Note: the PDK is modified. The flow below ran on IHP SG13G2 with a modified .lib file, in which the cells' delays, pin capacitances and power were randomly rescaled. The results are therefore not those of the original IHP SG13G2. The other PDK files (.lef, .gds, wire RC) are unchanged.

File: config.mk
export PLATFORM = ihp-sg13g2
export DESIGN_NAME = mem_arbiter
export DESIGN_NICKNAME = d
export VERILOG_FILES = /design/src/rtl/mem_arb_pkg.sv /design/src/rtl/mem_arbiter_rr_pick2.sv /design/src/rtl/mem_arbiter.sv
export SDC_FILE = /design/constraint.sdc
export NUM_CORES = 1
export LEC_CHECK = 0
export BUFFER_PORTS_ARGS = -buffer_cell sg13g2_buf_2
export CAP_MARGIN = 20
export CORE_AREA = 25 25 187 190
export DETAILED_ROUTE_END_ITERATION = 16
export DIE_AREA = 0 0 212 215
export LIB_FILES = /design/modified/sg13g2_stdcell_typ_1p20V_25C.lib
export PLACE_DENSITY = 0.86
export SLEW_MARGIN = 20
export SYNTH_ARGS = -nofsm -noshare
export SYNTH_HDL_FRONTEND = slang
export SYNTH_SLANG_ARGS = --single-unit
File: constraint.sdc
create_clock -name clock -period 1.3 [get_ports clock]
set_input_delay 0.195 -clock clock [delete_from_list [all_inputs] [get_ports clock]]
set_output_delay 0.195 -clock clock [all_outputs]
set_load 0.01 [all_outputs]
File: src/rtl/mem_arb_pkg.sv
// Shared types and constants for the two-master memory arbiter.
// FSM state encoding and the wait-counter width.
package mem_arb_pkg;

  localparam int WAIT_W = 4;

  typedef enum logic [1:0] {
    ST_IDLE   = 2'd0,
    ST_ACCESS = 2'd1,
    ST_DONE   = 2'd2
  } state_e;

endpackage

File: src/rtl/mem_arbiter_rr_pick2.sv
// Two-way winner select. valid=any request; win=index of the winner.
// Ports: req0, req1, last (last served) -> valid, win.
module rr_pick2 (
  input  logic req0,
  input  logic req1,
  input  logic last,
  output logic valid,
  output logic win
);

  assign valid = req0 | req1;
  // On a tie the master not served last wins; last=1 gives master 0 priority.
  assign win   = req1 & (~req0 | ~last);

endmodule

File: src/rtl/mem_arbiter.sv
// Two-master (CPU=m0, DMA=m1) arbiter for one synchronous memory port.
// Ports: clock/resetn; mN_req/we/addr/wdata in, mN_ack/rdata out;
// mem_en/we/addr/wdata out, mem_rdata in; busy, owner status.
// Build option MEM_ARB_FIXED_PRIO_EN: master 0 wins every tie.
module mem_arbiter
  import mem_arb_pkg::*;
#(
  parameter int AW   = 32,
  parameter int DW   = 32,
  parameter int WAIT = 1
) (
  input  logic          clock,
  input  logic          resetn,
  input  logic          m0_req,
  input  logic          m0_we,
  input  logic [AW-1:0] m0_addr,
  input  logic [DW-1:0] m0_wdata,
  output logic          m0_ack,
  output logic [DW-1:0] m0_rdata,
  input  logic          m1_req,
  input  logic          m1_we,
  input  logic [AW-1:0] m1_addr,
  input  logic [DW-1:0] m1_wdata,
  output logic          m1_ack,
  output logic [DW-1:0] m1_rdata,
  output logic          mem_en,
  output logic          mem_we,
  output logic [AW-1:0] mem_addr,
  output logic [DW-1:0] mem_wdata,
  input  logic [DW-1:0] mem_rdata,
  output logic          busy,
  output logic          owner
);

  if (WAIT < 1 || WAIT > 15) begin : g_wait_chk
    $error("mem_arbiter: WAIT must be in 1..15");
  end

  localparam logic [WAIT_W-1:0] CNT_INIT = WAIT_W'(WAIT - 1);
  localparam logic [WAIT_W-1:0] CNT_ONE  = WAIT_W'(1);
  localparam logic              WAIT1    = (WAIT == 1);

  state_e            state_q;
  logic [WAIT_W-1:0] cnt_q;
  logic              owner_q;
  logic              we_q;
  logic [AW-1:0]     addr_q;
  logic [DW-1:0]     wdata_q;
  logic [DW-1:0]     rd0_q;
  logic [DW-1:0]     rd1_q;
  logic              ack0_q;
  logic              ack1_q;
  logic              en_q;
  logic              mwe_q;

  logic              last_w;
  logic              pick_valid;
  logic              pick_win;
  logic              sel_we;
  logic [AW-1:0]     sel_addr;
  logic [DW-1:0]     sel_wdata;

`ifdef MEM_ARB_FIXED_PRIO_EN
  assign last_w = 1'b1;
`else
  logic last_q;
  assign last_w = last_q;
`endif

  rr_pick2 u_pick (
    .req0  (m0_req),
    .req1  (m1_req),
    .last  (last_w),
    .valid (pick_valid),
    .win   (pick_win)
  );

  assign sel_we    = pick_win ? m1_we    : m0_we;
  assign sel_addr  = pick_win ? m1_addr  : m0_addr;
  assign sel_wdata = pick_win ? m1_wdata : m0_wdata;

  always_ff @(posedge clock or negedge resetn) begin
    if (!resetn) begin
      state_q <= ST_IDLE;
      cnt_q   <= '0;
      owner_q <= 1'b0;
      we_q    <= 1'b0;
      addr_q  <= '0;
      wdata_q <= '0;
      rd0_q   <= '0;
      rd1_q   <= '0;
      ack0_q  <= 1'b0;
      ack1_q  <= 1'b0;
      en_q    <= 1'b0;
      mwe_q   <= 1'b0;
`ifndef MEM_ARB_FIXED_PRIO_EN
      last_q  <= 1'b1;
`endif
    end else begin
      unique case (state_q)
        ST_IDLE: begin
          if (pick_valid) begin
            state_q <= ST_ACCESS;
            owner_q <= pick_win;
            we_q    <= sel_we;
            addr_q  <= sel_addr;
            wdata_q <= sel_wdata;
            cnt_q   <= CNT_INIT;
            en_q    <= 1'b1;
            // A single-cycle access is already the strobe cycle.
            mwe_q   <= sel_we & WAIT1;
          end
        end
        ST_ACCESS: begin
          if (cnt_q == '0) begin
            state_q <= ST_DONE;
            en_q    <= 1'b0;
            mwe_q   <= 1'b0;
            if (owner_q) ack1_q <= 1'b1;
            else         ack0_q <= 1'b1;
            if (!we_q) begin
              if (owner_q) rd1_q <= mem_rdata;
              else         rd0_q <= mem_rdata;
            end
          end else begin
            cnt_q <= cnt_q - CNT_ONE;
            // Strobe only in the cycle where the counter reaches 0.
            mwe_q <= we_q & (cnt_q == CNT_ONE);
          end
        end
        ST_DONE: begin
          state_q <= ST_IDLE;
          ack0_q  <= 1'b0;
          ack1_q  <= 1'b0;
`ifndef MEM_ARB_FIXED_PRIO_EN
          last_q  <= owner_q;
`endif
        end
        default: begin
          state_q <= ST_IDLE;
          ack0_q  <= 1'b0;
          ack1_q  <= 1'b0;
          en_q    <= 1'b0;
          mwe_q   <= 1'b0;
        end
      endcase
    end
  end

  assign m0_ack    = ack0_q;
  assign m1_ack    = ack1_q;
  assign m0_rdata  = rd0_q;
  assign m1_rdata  = rd1_q;
  assign mem_en    = en_q;
  assign mem_we    = mwe_q;
  assign mem_addr  = addr_q;
  assign mem_wdata = wdata_q;
  assign busy      = (state_q != ST_IDLE);
  assign owner     = owner_q;

endmodule

File: ihp-sg13g2_excerpts/config.mk
# Excerpt of ihp-sg13g2/config.mk
# A value set with ?= is a default, which the design's own settings replace.
export DONT_USE_CELLS += \
sg13g2_lgcp_1 \
sg13g2_sighold \
sg13g2_slgcp_1 \
sg13g2_dfrbp_2
export IO_PLACER_V ?= Metal2
export IO_PLACER_H ?= Metal3
export CORE_MARGIN ?= 17.5
export PLACE_DENSITY ?= 0.65
export MIN_ROUTING_LAYER    ?= Metal2
export MAX_ROUTING_LAYER    ?= Metal5
File: ihp-sg13g2_excerpts/tech.lef
# Excerpt of ihp-sg13g2/lef/sg13g2_tech.lef
LAYER Metal2
  TYPE ROUTING ;
  DIRECTION VERTICAL ;
  PITCH 0.48 ;
  WIDTH 0.20 ;
END Metal2
LAYER Metal3
  TYPE ROUTING ;
  DIRECTION HORIZONTAL ;
  PITCH 0.42 ;
  WIDTH 0.20 ;
END Metal3
LAYER Metal4
  TYPE ROUTING ;
  DIRECTION VERTICAL ;
  PITCH 0.48 ;
  WIDTH 0.20 ;
END Metal4
LAYER Metal5
  TYPE ROUTING ;
  DIRECTION HORIZONTAL ;
  PITCH 0.42 ;
  WIDTH 0.20 ;
END Metal5
# Excerpt of ihp-sg13g2/lef/sg13g2_stdcell.lef
SITE CoreSite
  CLASS CORE ;
  SIZE 0.48 BY 3.78 ;
END CoreSite
File: ihp-sg13g2_excerpts/setRC.tcl
# Excerpt of ihp-sg13g2/setRC.tcl
# Resistance in kohm and capacitance in pF, per um of wire. Final timing uses extracted values instead.
set_layer_rc -layer Metal2 -resistance 2.53519E-03 -capacitance 1.69121E-04
set_layer_rc -layer Metal3 -resistance 1.54329E-03 -capacitance 1.82832E-04
set_layer_rc -layer Metal4 -resistance 6.31424E-04 -capacitance 1.66454E-04
set_layer_rc -layer Metal5 -resistance 6.84051E-04 -capacitance 8.57431E-05
set_wire_rc -signal -resistance 2.07259E-03 -capacitance 1.73072E-04
set_wire_rc -clock -resistance 2.48603E-03 -capacitance 1.44812E-04
File: ihp-sg13g2_excerpts/modified/cells.lib
/* modified .lib: these are not the original PDK's values */
/* Excerpt of the modified library that the flow read. It holds, for a selection of cell families,
   the type with the most instances after synthesis (run 1). Some cells of the worst setup path
   after layout (run 1) are included. Delay tables are given for some arcs of that path, cut to the
   rows and columns near its slews and loads. Where several tables fit an arc's edges, the slowest
   sets its delay; tables that set no delay on this path are left out. The other tables are samples,
   cut to their first index points. Everything else is left out. */
/* /design/modified/sg13g2_stdcell_typ_1p20V_25C.lib (modified) */
library (sg13g2_stdcell_typ_1p20V_25C) {
  delay_model : table_lookup;
  capacitive_load_unit (1,pf);
  leakage_power_unit : "1pW";
  time_unit : "1ns";
  voltage_unit : "1V";
  nom_voltage : 1.2;
  power_lut_template (POWER_7x7ds1) {
    variable_1 : input_transition_time;
    variable_2 : total_output_net_capacitance;
  }
  lu_table_template (TIMING_DELAY_7x7ds1) {
    variable_1 : input_net_transition;
    variable_2 : total_output_net_capacitance;
  }
  power_lut_template (passive_POWER_7x1ds1) {
    variable_1 : input_transition_time;
  }
  cell (sg13g2_a21oi_1) {
    area : 9.072;
    cell_leakage_power : 98.4502;
    pin (Y) {
      direction : "output";
      function : "!((A1*A2)+B1)";
      timing () {
        related_pin : "A1";
        timing_sense : negative_unate;
        timing_type : combinational;
        cell_rise (TIMING_DELAY_7x7ds1) {
          index_1 ("0.0186, 0.0966");
          index_2 ("0.001, 0.0234, 0.039");
          values ( \
            "0.0652052, 0.248397, 0.373543", \
            "0.10098, 0.293515, 0.41925" \
          );
        }
      }
    }
    pin (A1) {
      direction : "input";
      capacitance : 0.00310434;
    }
    pin (A2) {
      direction : "input";
      capacitance : 0.00314097;
    }
    pin (B1) {
      direction : "input";
      capacitance : 0.00296464;
    }
  }
  cell (sg13g2_and2_1) {
    area : 9.072;
    cell_leakage_power : 194.03;
    pin (X) {
      direction : "output";
      function : "(A*B)";
    }
    pin (A) {
      direction : "input";
      capacitance : 0.00200862;
    }
    pin (B) {
      direction : "input";
      capacitance : 0.00200353;
    }
  }
  cell (sg13g2_and2_2) {
    area : 10.8864;
    pin (X) {
      direction : "output";
      function : "(A*B)";
      timing () {
        related_pin : "A";
        timing_sense : positive_unate;
        timing_type : combinational;
        cell_rise (TIMING_DELAY_7x7ds1) {
          index_1 ("0.0966, 0.174");
          index_2 ("0.001, 0.0468");
          values ( \
            "0.176479, 0.293694", \
            "0.215256, 0.335308" \
          );
        }
      }
    }
    pin (A) {
      direction : "input";
      capacitance : 0.00200553;
    }
    pin (B) {
      direction : "input";
      capacitance : 0.00201704;
    }
  }
  cell (sg13g2_buf_2) {
    area : 9.072;
    cell_leakage_power : 257.794;
    pin (X) {
      direction : "output";
      function : "A";
    }
    pin (A) {
      direction : "input";
      capacitance : 0.00275022;
    }
  }
  cell (sg13g2_buf_4) {
    area : 14.5152;
    pin (X) {
      direction : "output";
      function : "A";
      timing () {
        related_pin : "A";
        timing_sense : positive_unate;
        timing_type : combinational;
        cell_fall (TIMING_DELAY_7x7ds1) {
          index_1 ("0.0186, 0.0966, 0.174");
          index_2 ("0.001, 0.0936, 0.156");
          values ( \
            "0.0780558, 0.158308, 0.202574", \
            "0.124806, 0.206319, 0.250781", \
            "0.155656, 0.239776, 0.284199" \
          );
        }
      }
    }
    pin (A) {
      direction : "input";
      capacitance : 0.00388726;
    }
  }
  cell (sg13g2_dfrbpq_1) {
    area : 48.9888;
    cell_leakage_power : 352.256;
    pin (Q) {
      direction : "output";
      function : "IQ";
    }
    pin (CLK) {
      direction : "input";
      capacitance : 0.00285277;
      internal_power () {
        rise_power (passive_POWER_7x1ds1) {
          index_1 ("0.0186, 0.0966");
          values ( \
            "0.0079537, 0.00767556" \
          );
        }
      }
    }
    pin (D) {
      direction : "input";
      capacitance : 0.00146221;
    }
    pin (RESET_B) {
      direction : "input";
      capacitance : 0.00523926;
    }
    ff (IQ,IQN) {
      clear : "RESET_B'";
      clocked_on : "CLK";
      next_state : "D";
    }
  }
  cell (sg13g2_dfrbpq_2) {
    area : 50.8032;
    pin (Q) {
      direction : "output";
      function : "IQ";
      timing () {
        related_pin : "CLK";
        timing_sense : non_unate;
        timing_type : rising_edge;
        cell_fall (TIMING_DELAY_7x7ds1) {
          index_1 ("0.0186, 0.0966");
          index_2 ("0.001, 0.0468");
          values ( \
            "0.185144, 0.254378", \
            "0.226854, 0.296008" \
          );
        }
      }
    }
    pin (CLK) {
      direction : "input";
      capacitance : 0.00286243;
    }
    pin (D) {
      direction : "input";
      capacitance : 0.00146598;
    }
    pin (RESET_B) {
      direction : "input";
      capacitance : 0.00528464;
    }
    ff (IQ,IQN) {
      clear : "RESET_B'";
      clocked_on : "CLK";
      next_state : "D";
    }
  }
  cell (sg13g2_inv_1) {
    area : 5.4432;
    cell_leakage_power : 63.0032;
    pin (Y) {
      direction : "output";
      function : "!(A)";
      timing () {
        related_pin : "A";
        timing_sense : negative_unate;
        timing_type : combinational;
        cell_rise (TIMING_DELAY_7x7ds1) {
          index_1 ("0.0186, 0.0966, 0.174");
          index_2 ("0.001, 0.0234");
          values ( \
            "0.0287906, 0.118856", \
            "0.0557668, 0.178331", \
            "0.069243, 0.225442" \
          );
        }
      }
    }
    pin (A) {
      direction : "input";
      capacitance : 0.00289612;
    }
  }
  cell (sg13g2_mux2_1) {
    area : 18.144;
    cell_leakage_power : 197.071;
    pin (X) {
      direction : "output";
      function : "(!S*A0)+(S*A1)";
      timing () {
        related_pin : "S";
        timing_sense : negative_unate;
        timing_type : combinational;
        when : "(A0 * !A1)";
        cell_rise (TIMING_DELAY_7x7ds1) {
          index_1 ("0.0186, 0.0966");
          index_2 ("0.001, 0.0234");
          values ( \
            "0.182588, 0.29199", \
            "0.235204, 0.34477" \
          );
        }
      }
      internal_power () {
        related_pin : "S";
        rise_power (POWER_7x7ds1) {
          index_1 ("0.0186, 0.0966, 0.174");
          index_2 ("0.001, 0.0234, 0.039");
          values ( \
            "0.00608144, 0.00633644, 0.00635486", \
            "0.00602024, 0.00626231, 0.00630144", \
            "0.00599933, 0.00619397, 0.00623524" \
          );
        }
      }
    }
    pin (A0) {
      direction : "input";
      capacitance : 0.00216883;
    }
    pin (A1) {
      direction : "input";
      capacitance : 0.00225;
    }
    pin (S) {
      direction : "input";
      capacitance : 0.00393924;
    }
  }
  cell (sg13g2_nand2b_1) {
    area : 9.072;
    cell_leakage_power : 114.47;
    pin (Y) {
      direction : "output";
      function : "!(!A_N*B)";
    }
    pin (A_N) {
      direction : "input";
      capacitance : 0.00172648;
    }
    pin (B) {
      direction : "input";
      capacitance : 0.00232953;
    }
  }
  cell (sg13g2_nand3b_1) {
    area : 12.7008;
    pin (Y) {
      direction : "output";
      function : "!(!A_N*B*C)";
      timing () {
        related_pin : "B";
        timing_sense : negative_unate;
        timing_type : combinational;
        cell_fall (TIMING_DELAY_7x7ds1) {
          index_1 ("0.0186, 0.0966, 0.174");
          index_2 ("0.001, 0.0234, 0.039");
          values ( \
            "0.0871588, 0.298251, 0.442905", \
            "0.125593, 0.350205, 0.495577", \
            "0.151925, 0.398412, 0.546463" \
          );
        }
      }
    }
    pin (A_N) {
      direction : "input";
      capacitance : 0.00171137;
    }
    pin (B) {
      direction : "input";
      capacitance : 0.00228928;
    }
    pin (C) {
      direction : "input";
      capacitance : 0.00230218;
    }
  }
  cell (sg13g2_nor4_1) {
    area : 10.8864;
    cell_leakage_power : 118.717;
    pin (Y) {
      direction : "output";
      function : "!(A+B+C+D)";
    }
    pin (A) {
      direction : "input";
      capacitance : 0.00286728;
    }
    pin (B) {
      direction : "input";
      capacitance : 0.00288288;
    }
    pin (C) {
      direction : "input";
      capacitance : 0.00285344;
    }
    pin (D) {
      direction : "input";
      capacitance : 0.00271929;
    }
  }
  cell (sg13g2_nor4_2) {
    area : 21.7728;
    pin (Y) {
      direction : "output";
      function : "!(A+B+C+D)";
      timing () {
        related_pin : "A";
        timing_sense : negative_unate;
        timing_type : combinational;
        cell_rise (TIMING_DELAY_7x7ds1) {
          index_1 ("0.0186, 0.0966");
          index_2 ("0.001, 0.0468");
          values ( \
            "0.131221, 0.455615", \
            "0.161259, 0.486302" \
          );
        }
      }
    }
    pin (A) {
      direction : "input";
      capacitance : 0.00552852;
    }
    pin (B) {
      direction : "input";
      capacitance : 0.00548847;
    }
    pin (C) {
      direction : "input";
      capacitance : 0.00544518;
    }
    pin (D) {
      direction : "input";
      capacitance : 0.00531261;
    }
  }
  cell (sg13g2_o21ai_1) {
    area : 9.072;
    cell_leakage_power : 174.763;
    pin (Y) {
      direction : "output";
      function : "!((A1+A2)*B1)";
      timing () {
        related_pin : "A1";
        timing_sense : negative_unate;
        timing_type : combinational;
        cell_rise (TIMING_DELAY_7x7ds1) {
          index_1 ("0.0186, 0.0966, 0.174");
          index_2 ("0.001, 0.0234");
          values ( \
            "0.100931, 0.337677", \
            "0.143976, 0.386608", \
            "0.171965, 0.428485" \
          );
        }
      }
      internal_power () {
        related_pin : "B1";
        rise_power (POWER_7x7ds1) {
          index_1 ("0.0186, 0.0966");
          index_2 ("0.001, 0.0234");
          values ( \
            "0.0012946, 0.00168719", \
            "0.00117737, 0.00150676" \
          );
        }
      }
    }
    pin (A1) {
      direction : "input";
      capacitance : 0.00313554;
    }
    pin (A2) {
      direction : "input";
      capacitance : 0.00310676;
    }
    pin (B1) {
      direction : "input";
      capacitance : 0.00298496;
    }
  }
  cell (sg13g2_or2_1) {
    area : 9.072;
    cell_leakage_power : 158.555;
    pin (X) {
      direction : "output";
      function : "(A+B)";
      timing () {
        related_pin : "A";
        timing_sense : positive_unate;
        timing_type : combinational;
        cell_rise (TIMING_DELAY_7x7ds1) {
          index_1 ("0.0186, 0.0966");
          index_2 ("0.001, 0.0234");
          values ( \
            "0.0552394, 0.119894", \
            "0.0916598, 0.156827" \
          );
        }
      }
    }
    pin (A) {
      direction : "input";
      capacitance : 0.00249344;
    }
    pin (B) {
      direction : "input";
      capacitance : 0.00232009;
    }
  }
}
The following results are with the modified .lib, not the original.
# After elaboration in Yosys (flattened, before gate mapping)
# Cells that the tools add are included.
# W data, S select, Z words.
# classes
n_bitwise	10
reduce_logical	13
addsub	1
n_eq_ne	8
n_mux	21
# op_table
cell	count
$mux W32	2
$reduce_and A3 Y1	4
$ne A2 B2 Y1 const B	5
$mux W1	9
$mux W4	2
$pmux W4 S2	1
$reduce_and A4 Y1	2
$not A1 Y1	6
$pmux W1 S3	2
$reduce_and A2 Y1	3
$eq A4 B1 Y1 const B	1
$logic_not A4 Y1	1
$mux W2	2
$pmux W1 S2	2
$pmux W2 S2	1
$reduce_bool A2 Y1	2
$sub A4 B1 Y4 const B	1
$and A1 B1 Y1	2
$eq A2 B1 Y1 const B	1
$eq A2 B2 Y1 const B	1
$logic_not A2 Y1	1
$or A1 B1 Y1	2
# word_totals
elab_cells	66
out_inout_bits	134
regBits	141
in_bits	166

# Logic depth before layout (Yosys ltp)
# Gate-level depths: netlist (run 1).
# depth
ltp_word	6
ltp_mapped	7
ltp_nobuf	4

# By module
# A second synthesis (run 1) with hierarchy kept.
# unflattened
hier_cells	555
area_unflattened_um2	11194.8
# modules_own_cells
mod	area_per_inst_um2	seq_area_each_um2	n_inst	cells_per_inst
mem_arbiter	11163.9	6907.4	1	552
rr_pick2	30.8	0.0	1	3

# Least setup slack after synthesis (run 1)
# No wires, ideal clock.
# synth_timing
kind	reg-to-reg
from	register cnt_q[0]
to	register rd0_q[10] (netlist: m0_rdata[10])
arrival_ps	1310
required_ps	1163
synth_period_minus_slack_ps	1447
setup_time_ps	137
path_stages_with_launch	8
path_buffers	3
path_slack_ps	-147
cell_sequence	dfrbpq_1 buf_8 nor4_2 and2_1 nand3b_1 buf_4 buf_16 mux2_1
# synth_between
elab_chain_cells	2
# synth_rtl
item	line_no	text
from (decl)	mem_arbiter.sv:44	logic [WAIT_W-1:0] cnt_q;
from (signal assigned)	mem_arbiter.sv:126	cnt_q <= cnt_q - CNT_ONE;
$logic_not A4 Y1	mem_arbiter.sv:115	if (cnt_q == '0) begin
$reduce_and A4 Y1 (no source line)	n/a	
to (signal assigned)	mem_arbiter.sv:123	else rd0_q <= mem_rdata;
to (decl)	mem_arbiter.sv:49	logic [DW-1:0] rd0_q;
# No other way between the ends.
# A chain may end at the register's enable or synchronous reset.

# Worst setup path after layout (run 1)
# layout_timing
from	register cnt_q[3]
to	register rd0_q[30] (netlist: m0_rdata[30])
# Same word-level chain as after synthesis.

# Cells and area after synthesis (run 1), for the excerpt's cell types
# synth_cell_usage
cell	count	total_area_um2
mux2_1	193	3501.8
dfrbpq_1	141	6907.4
o21ai_1	10	90.7
inv_1	10	54.4
buf_2	9	81.6
nand2b_1	5	45.4
buf_4	3	43.5
nor4_1	3	32.7
a21oi_1	3	27.2
nand3b_1	2	25.4
or2_1	2	18.1
nor4_2	1	21.8
and2_1	1	9.1
other types (11)	31	430.0
all cells	414	11289.2

# Slew, load and delay along the final worst setup path (run 1)
# Loads are pin plus wire capacitance. Wire resistance can move a delay away from a plain table lookup.
# layout_launch
kind	reg-to-reg
launch_clk_at_ns	0.4762
# layout_path_arcs
cell	arc	edges	wire_delay_in_ns	input_slew_ns	fanout	load_cap_pF	cell_delay_ns
dfrbpq_2	CLK->Q	rise->fall	0.0000	0.0329	2	0.0107	0.2075
nor4_2	A->Y	fall->rise	0.0001	0.0334	2	0.0104	0.2033
and2_2	A->X	rise->rise	0.0002	0.1716	3	0.0142	0.2485
nand3b_1	B->Y	rise->fall	0.0002	0.0751	1	0.0043	0.1477
buf_4	A->X	fall->fall	0.0000	0.1060	6	0.0654	0.1846
buf_4	A->X	fall->fall	0.0009	0.0818	5	0.0314	0.1423
mux2_1	S->X	fall->rise	0.0006	0.0487	1	0.0107	0.2504
# layout_capture
arrival_ns	1.8627
required_ns	1.6401
path_slack_ns	-0.2226

The following results are with the modified .lib, not the original.
==> results of run 1 <==
==> cell families after synthesis <==
logic type / share of synthesized area [%]
buffers and inverters: 4.147
flip-flops: 61.19
AO/OA/AOI/OAI: 1.253
multiplexers: 31.02
AND/OR/NAND/NOR: 2.395
==> stage by stage <==
stage          hold WS (ns)  util [%]  setup TNS (ns)  total power [mW]
3_5_place_dp         0.3464     55.52          -22.57             11.92
3_3_place_gp         0.3481     55.52          -22.21             11.78
4_1_cts            0.002823     64.72          -12.03             16.26
6_report            0.03156     66.11          -19.53             16.39
2_1_floorplan        0.3027         -          -7.080             9.502
5_1_grt            0.005483     66.11          -27.84             17.19
==> how the worst max path moves through the flow <==
stage,from,to,slack [ns],cells after the start
4_1_cts,last_q,mem_wdata[23],-0.15,6
2_1_floorplan,cnt_q[1],m0_rdata[10],-0.12,7
3_3_place_gp,m0_req,mem_wdata[13],-0.27,7
3_5_place_dp,m0_req,mem_wdata[13],-0.28,7
5_1_grt,cnt_q[3],m1_rdata[15],-0.29,6
6_report,cnt_q[3],m0_rdata[30],-0.22,6
==> repair_timing <==
action	CTS	global route
setup buffers	13	9
endpoints found under the hold margin	57	4
hold buffers	30	2
setup endpoints to repair	130	136
resized for setup	30	31
pin swaps	5	4
==> cell usage after synthesis, types with 3 or more instances <==
cell type / number / share of area [%]
a21oi_1: 3 / 0.24
buf_1: 8 / 0.51
buf_16: 3 / 1.2
buf_2: 9 / 0.72
buf_4: 3 / 0.39
buf_8: 4 / 0.84
dfrbpq_1: 141 / 61
inv_1: 10 / 0.48
mux2_1: 193 / 31
nand2_1: 5 / 0.32
nand2b_1: 5 / 0.40
nand3_1: 4 / 0.32
nor4_1: 3 / 0.29
o21ai_1: 10 / 0.80
==> placed cells by master, fill, tap and decap left out <==
master and count:
buf_2 310, mux2_1 192, dfrbpq_1 138, buf_8 62, buf_1 41, dlygate4sd3_1 32, buf_16 25, inv_1 23
o21ai_1 10, buf_4 9, nand2_1 5, nand3_1 4, a21oi_1 3, nor4_1 3, nand2b_1 3, dfrbpq_2 3
or2_1 2, nand3b_1 2, nand2b_2 2, nor2_2 1, nor4_2 1, nor2b_1 1, and2_2 1, or3_1 1
a21o_1 1, mux2_2 1, nor2_1 1, a22oi_1 1, nor3_1 1
==> state kept, by name, summed over array words and instances, names as in the netlist, 2 cells and up <==
name / cells
m1_rdata: 32
state_q: 2
m0_rdata: 32
mem_addr: 32
mem_wdata: 32
cnt_q: 4
==> layout make-up <==
type	instances	area [µm²]
clock buffer	49	1504
clock inverter	13	70.76
fill	1112	8885
inverter	10	54.43
multi-input combinational	236	3932
sequential	141	6913
timing repair buffer	430	4855
==> power by group through the flow <==
| stage | Sequential, mW | Clock (mW) | Combinational [mW] |
|---|---|---|---|
| finish | 7.04 | 4.03 | 5.32 |
| global route | 7.20 | 4.28 | 5.71 |
| global placement | 7.02 | 0 | 4.76 |
| detailed placement | 7.04 | 0 | 4.88 |
| CTS | 7.04 | 4.07 | 5.15 |
| floorplan | 7.34 | 0 | 2.16 |
==> layer usage <==
metal | GRT usage, % | part of all wire (%) | vias to the layer above | wire length (µm)
Metal3 | 12.78 | 41 | 71 | 12570
Metal4 | 0 | 1.5 | 0 | 459
Metal2 | 22.46 | 58 | 2282 | 17790
Metal1 | - | - | 2513 | -
Metal5 | 0 | 0 | - | 0
==> worst max-delay path, stage by stage (launching register included) <==
cell and delay [ns]:
dfrbpq_2 0.21, nor4_2 0.20, and2_2 0.25, nand3b_1 0.15, buf_4 0.18, buf_4 0.14, mux2_1 0.25
==> results.cfg, run 1 <==
[timing]
max_slew.worst_pin.slew_ns = 0.3023
post-route-min-period_ns = 1.523
slew_violations = 0
timing.fmax_mhz = 656.8
skew_ns = 0.01817
rsz0062_at_grt = true
drv_fanout = 1
period_share_pct = 117.1
slew_headroom_pct = 87.95
finalSetupViolCount = 131
worst_slack_ns = -0.2226
hold_violations = 0

[drt]
wl_um = 30820
drt_iter0_drc = 231
wl_per_cell_um = 35.06
first_pass_iters = 4
drcViolationCount = 0
postRouteAntennaNets = 0
vias_per_cell = 5.536
via_count = 4866

[power_and_ir_drop]
p_leak_nw = 927.0
power.share.switching_pct = 29.80
power.internal_mw = 11.51
clkPwrFrac_pct = 24.6
sequentialPowerShare_pct = 42.9
ir_drop_mv = 34.45
p_switching_mw = 4.885
p_per_area_nw_per_um2 = 946.0
combinationalPowerShare_pct = 32.5

[worst_setup_path]
worstPathMaxFanout = 6
rr_worst_depth = 6
startpoint_type = flop
r2r-end = m0_rdata[30]
crit_arrival_ns = 1.86
required_ns = 1.64
reg2reg_from = cnt_q[3]
crit_type = flop to flop
cp-end-kind = flop
r2r_setup_slack_ns = -0.22

[clocking]
clock_sinks = 141
htree_levels = 5
clkSlewWorstSetupHoldPaths_ns = 0.04
cts_inserted_buffers = 49
root_buffer = buf_8
clkLatencyLatePin_ns = 0.49
cts_tree = done
cts_max_path_buffers = 3

[hold_path]
min_path_type = primary input to asynchronous set/reset pin

[flow_run]
maxCapViolations = 0

[cells_and_area]
n_antenna_cell = 0
stdcell_area_um2 = 17330
nNetsFinal = 1034
synthToLayoutAreaGrowth_pct = 53.50
fin_cells = 879
drive_gt1_share_pct = 47.21

[synthesis]
netlist_area_um2 = 11290
syn_inst = 414
synth_flop_cell = dfrbpq_1
ys_seq_elements = 141
synth_cell_type_count = 24
ys_seq_area_share_pct = 61.19
syn_avg_cell_area_um2 = 27.27
yosysWarnings = 1
syn_nets = 580

[outcome]
violations = fanout limit, setup timing
status = finished, violations left

[placed_design]
place.port_buffers = 299
globalplace.congestion = 0.6196
dp.final_hpwl_um = 23680
dp_slack_ns = -0.2810
post_dp_cell_area_um2 = 14550
placed_cells = 766

[global_route]
antenna_found_initial = 0
grtUsageTotal_pct = 8.527
grt_pass1_vias = 5285
grt_max_degree = 17
grt_pass1_wl_um = 42100
grt_overflow = 0

[die]
chipWidth_um = 212
die-area_um2 = 45580
start_util_pct = 43.06
rows = 43
tapCellCount = 0
core-area_um2 = 26210
io_pins = 300
dieHeight_um = 215
No activity file was read; power rests on OpenSTA's default activity.
==> run 2: changes to the inputs <==
--- a/config.mk
+++ b/config.mk
@@ -7,11 +7,11 @@
 export LEC_CHECK = 0
 export BUFFER_PORTS_ARGS = -buffer_cell sg13g2_buf_2
 export CAP_MARGIN = 20
-export CORE_AREA = 25 25 187 190
+export CORE_AREA = 25 25 178 181
 export DETAILED_ROUTE_END_ITERATION = 16
-export DIE_AREA = 0 0 212 215
+export DIE_AREA = 0 0 203 206
 export LIB_FILES = /design/modified/sg13g2_stdcell_typ_1p20V_25C.lib
-export PLACE_DENSITY = 0.86
+export PLACE_DENSITY = 0.91
 export SLEW_MARGIN = 20
 export SYNTH_ARGS = -nofsm -noshare
 export SYNTH_HDL_FRONTEND = slang
==> constraint.sdc (replaced) <==
create_clock -name clock -period 1.5 [get_ports clock]
set_input_delay 0.225 -clock clock [delete_from_list [all_inputs] [get_ports clock]]
set_output_delay 0.225 -clock clock [all_outputs]
set_load 0.01 [all_outputs]
The following results are with the modified .lib, not the original.
==> run 2 against run 1 <==
Compared with the run above: the run still ends with fanout limit, setup timing unresolved; non-clock buffer count is 26 lower; sequential power is 12% lower; sequential cell count stayed put; clock power is 11% lower; worst setup slack better by 0.17 ns.
==> results.cfg, run 2 (synthesized netlist as in run 1, its figures left out) <==
[power_and_ir_drop]
fin_total_pwr_mw = 14.34
ir_drop_mv = 8.562
p_leak_nw = 698.2
p_per_area_nw_per_um2 = 852.7

[timing]
max_slew.worst_pin.slew_ns = 0.3082
whs_ns = 0.02593
finalSetupViolCount = 32
period_share_pct = 103.5
slew_headroom_pct = 87.71
slew_violations = 0
drv_fanout = 1
hold_violations = 0
worst_slack_ns = -0.05252
rsz0062_at_grt = true
skew_ns = 0.01131
post-route-min-period_ns = 1.553
timing.fmax_mhz = 644.1

[worst_setup_path]
cp-end-kind = flop
reg2reg_from = cnt_q[2]
cpMaxStageDelayCell = mux2_1
cp.depth = 7
crit_family = simple AND/OR/NAND/NOR gates
rr_worst_depth = 7
crit_arrival_ns = 1.88
required_ns = 1.83
crit_top_cell = buf_16
critPathCapture = m0_rdata[7]
critical_path_buf_inv_count = 3
worstPathMaxFanout = 8
max_stage_delay_ns = 0.23
crit_start = cnt_q[2]
crit_type = flop to flop
r2r-end = m0_rdata[7]
r2r_setup_slack_ns = -0.05
startpoint_type = flop
crit_chain = nor4_2 > and2_1 > nand3b_1 > buf_4 > buf_16 > buf_16 > mux2_1

[global_route]
grt_pass1_vias = 5225
grt_pass1_wl_um = 44980
grtUsageTotal_pct = 9.838
grt_overflow = 0
antenna_found_initial = 0
grt_max_degree = 17

[clocking]
cts_inserted_buffers = 49
clkLatencyLatePin_ns = 0.48
htree_levels = 5
cts_tree = done
clkSlewWorstSetupHoldPaths_ns = 0.03
root_buffer = buf_8
cts_max_path_buffers = 3
clock_sinks = 141

[cells_and_area]
synthToLayoutAreaGrowth_pct = 49.00
ff_latch_area_um2 = 6913
fin_cells = 853
drive_gt1_share_pct = 47.48
multi_input_area_um2 = 3932
nNetsFinal = 1008
final_cell_mix = 316 x buf_2, 193 x mux2_1, 138 x dfrbpq_1, 48 x buf_8, 48 x buf_1
n_antenna_cell = 0
n_fill_cell = 862
layout.cells.most_common = buf_2
fin_util_pct = 73.12

[drt]
postRouteAntennaNets = 0
vias_per_cell = 5.768
wl_um = 32560
via_count = 4920
drcViolationCount = 0
wl_per_cell_um = 38.17
first_pass_iters = 4
metal4_length_um = 716
wl_metal2_um = 19280
drt_iter0_drc = 261
wl_metal3_um = 12560

[flow_run]
maxCapViolations = 0

[die]
start_util_pct = 49.07
die-area_um2 = 41820
io_pins = 300
tapCellCount = 0
rows = 40
core-area_um2 = 23010
dieHeight_um = 206
chipWidth_um = 203

[outcome]
status = finished, violations left
violations = fanout limit, setup timing

[placed_design]
placed_cells = 768
dp.final_hpwl_um = 25290
globalplace.congestion = 0.6146
dp_slack_ns = -0.3968
place.port_buffers = 299

[hold_path]
min_path_type = primary input to flop
run 2: worst min path at each step:
stage / from / slack, ns / end / cells after the start
finish: mem_rdata[16] / 0.03 / m1_rdata[16] / 2
global route: mem_rdata[4] / 0.0001 / m1_rdata[4] / 2
CTS: mem_rdata[5] / 0.002 / m1_rdata[5] / 2
detailed placement: m1_ack / 0.37 / m1_ack / 2
global placement: we_q / 0.35 / we_q / 2
floorplan: resetn / 0.33 / cnt_q[0] / 0
run 2: cell type report:
class / count / area share [%]
clock inverter: 13 / 0.4207
clock buffer: 49 / 8.942
sequential: 141 / 41.10
inverter: 10 / 0.3236
multi-input combinational: 236 / 23.37
timing repair buffer: 404 / 25.84
run 2: power by group:
| part | switching [mW] | internal (mW) |
|---|---|---|
| clock network | 1.46 | 2.11 |
| logic | 2.26 | 2.33 |
| registers | 0.674 | 5.51 |
run 2: what timing repair did:
item                                   4_1_cts  5_1_grt
resized for setup                           18       19
pin swaps                                    3        3
endpoints found under the hold margin        1        7
hold buffers                                 1        7
setup buffers                                8        9
setup endpoints to repair                   48      112
run 2: through the flow:
| step | setup TNS [ns] | area, µm² |
|---|---|---|
| floorplan | 0 | 11290 |
| finish | -0.5844 | 16820 |
| CTS | -0.06133 | 16520 |
| global placement | -7.887 | 14690 |
| global route | -4.137 | 16820 |
| detailed placement | -10.61 | 14720 |
run 2: worst register-to-register path, stage delays in order, from the launching register on:
cell,delay (ns)
dfrbpq_2,0.21
nor4_2,0.17
and2_1,0.22
nand3b_1,0.17
buf_4,0.17
buf_16,0.12
buf_16,0.10
mux2_1,0.23
run 2: layer usage:
metal   track usage [%]  vias up  share of wire [%]
Metal5                0        -                  0
Metal2            27.37     2371                 59
Metal1                -     2457                  -
Metal4           0.1479        0                2.2
Metal3            13.49       92                 39
==> run 3: changes to the inputs <==
--- a/config.mk
+++ b/config.mk
@@ -7,11 +7,11 @@
 export LEC_CHECK = 0
 export BUFFER_PORTS_ARGS = -buffer_cell sg13g2_buf_2
 export CAP_MARGIN = 20
-export CORE_AREA = 25 25 178 181
+export CORE_AREA = 25 25 194 197
 export DETAILED_ROUTE_END_ITERATION = 16
-export DIE_AREA = 0 0 203 206
+export DIE_AREA = 0 0 219 222
 export LIB_FILES = /design/modified/sg13g2_stdcell_typ_1p20V_25C.lib
-export PLACE_DENSITY = 0.91
+export PLACE_DENSITY = 0.78
 export SLEW_MARGIN = 20
 export SYNTH_ARGS = -nofsm -noshare
 export SYNTH_HDL_FRONTEND = slang
==> constraint.sdc (replaced) <==
create_clock -name clock -period 1.7 [get_ports clock]
set_input_delay 0.255 -clock clock [delete_from_list [all_inputs] [get_ports clock]]
set_output_delay 0.255 -clock clock [all_outputs]
set_load 0.01 [all_outputs]
The following results are with the modified .lib, not the original.
==> run 3 against run 2 <==
Compared with the run above: the flow finishes with violations (fanout limit); count of clock-buffer cells in the layout stayed put; total power fell by 16%; sequential cell count is the same; global-route usage is 2.4 points lower; hold slack improved by 0.023 ns; sequential share of layout area grew 2.2 points; sequential power fell by 13%; largest cell class unchanged; largest power group unchanged.
==> results.cfg, run 3 (synthesized netlist as in run 1, its figures left out) <==
[outcome]
status = finished, violations left
violations = fanout limit

[drt]
vias_per_cell = 5.530
postRouteAntennaNets = 0
via_count = 4535
drt_iter0_drc = 205
wl_per_cell_um = 34.34
drcViolationCount = 0
wl_um = 28160
first_pass_iters = 4

[cells_and_area]
nNetsFinal = 975
synthToLayoutAreaGrowth_pct = 41.50
fin_cells = 820
stdcell_area_um2 = 15970
fin_util_pct = 55.74
final_cell_mix = 308 x buf_2, 193 x mux2_1, 140 x dfrbpq_1, 46 x buf_8, 43 x buf_1
n_antenna_cell = 0
n_fill_cell = 1458
layout.cells.most_common = buf_2
drive_gt1_share_pct = 46.46

[global_route]
grt_pass1_vias = 5006
grt_pass1_wl_um = 39440
grt_max_degree = 17
grt_overflow = 0
antenna_found_initial = 0
grtUsageTotal_pct = 7.479

[flow_run]
maxCapViolations = 0

[placed_design]
globalplace.congestion = 0.6041
dp_slack_ns = -0.02555
post_dp_cell_area_um2 = 14320
placed_cells = 748
dp.final_hpwl_um = 22990
place.port_buffers = 299

[die]
chipWidth_um = 219
dieHeight_um = 222
core-area_um2 = 28660
die-area_um2 = 48620
io_pins = 300
start_util_pct = 39.39
tapCellCount = 0
rows = 45

[clocking]
cts_max_path_buffers = 3
htree_levels = 5
clkSlewWorstSetupHoldPaths_ns = 0.03
clkLatencyLatePin_ns = 0.48
hold_buffers = 0
cts_tree = done
clock_sinks = 141
cts_inserted_buffers = 49
root_buffer = buf_8

[worst_setup_path]
cpMaxStageDelayCell = mux2_1
crit_chain = nor4_2 > and2_1 > nand3b_1 > buf_4 > buf_2 > mux2_1
crit_family = simple AND/OR/NAND/NOR gates
reg2reg_from = cnt_q[0]
startpoint_type = flop
crit_start = cnt_q[0]
required_ns = 2.04
crit_arrival_ns = 1.92
worstPathMaxFanout = 7
critical_path_buf_inv_count = 2
max_stage_delay_ns = 0.25
crit_type = flop to flop
cp-end-kind = flop

[power_and_ir_drop]
fin_total_pwr_mw = 12.00
p_leak_nw = 1172
ir_drop_mv = 6.320
p_per_area_nw_per_um2 = 751.2

[timing]
period_share_pct = 92.91
post-route-min-period_ns = 1.579
skew_ns = 0.01077
rsz0062_at_grt = true
worst_slack_ns = 0.1205
max_slew.worst_pin.slew_ns = 0.2897
setup-tns-final_ns = 0
whs_ns = 0.04913
hold_violations = 0
timing.fmax_mhz = 633.1
drv_fanout = 1
finalSetupViolCount = 0
slew_headroom_pct = 88.45
slew_violations = 0

[hold_path]
hp-start = mem_rdata[29]
min_path_type = primary input to flop
## run 3: power breakdown
group	switching, mW	total (mW)	internal, mW
Sequential	0.504	5.37	4.86
Clock	1.21	3.07	1.86
Combinational	1.78	3.56	1.79
## run 3: worst paths after layout
check / endpoint / slack [ns] / cells past startpoint
setup reg to reg: m0_rdata[26] / 0.12 / 6
hold reg to reg: m1_ack / 0.36 / 2
max in group asynchronous: mem_addr[4] / 0.96 / 3
hold / removal: m0_rdata[29] / 0.05 / 2
min in group asynchronous: cnt_q[3] / 0.26 / 2
setup / recovery: m0_rdata[26] / 0.12 / 6
## run 3: layout make-up
cell class,count,area [µm²],share of cell area (%)
clock buffer,49,1504,9.416
clock inverter,13,70.76,0.4430
inverter,10,54.43,0.3408
multi-input combinational,236,3921,24.55
sequential,141,6909,43.25
timing repair buffer,371,3514,22.00
## run 3: worst register-to-register path: stages (launching register included)
cell      delay [ns]
dfrbpq_1        0.20
nor4_2          0.19
and2_1          0.21
nand3b_1        0.24
buf_4           0.20
buf_2           0.16
mux2_1          0.25
## run 3: layer usage
layer / wire, µm / global-route usage [%] / up-vias
Metal2: 15440 / 18.71 / 2114
Metal5: 0 / 0 / -
Metal4: 240 / 0.07340 / 0
Metal3: 12480 / 11.91 / 36
Metal1: - / - / 2385
## run 3: timing repair
action,in CTS,in global routing
resized for setup,0,3
setup buffers,0,10
endpoints found under the setup margin,0,43
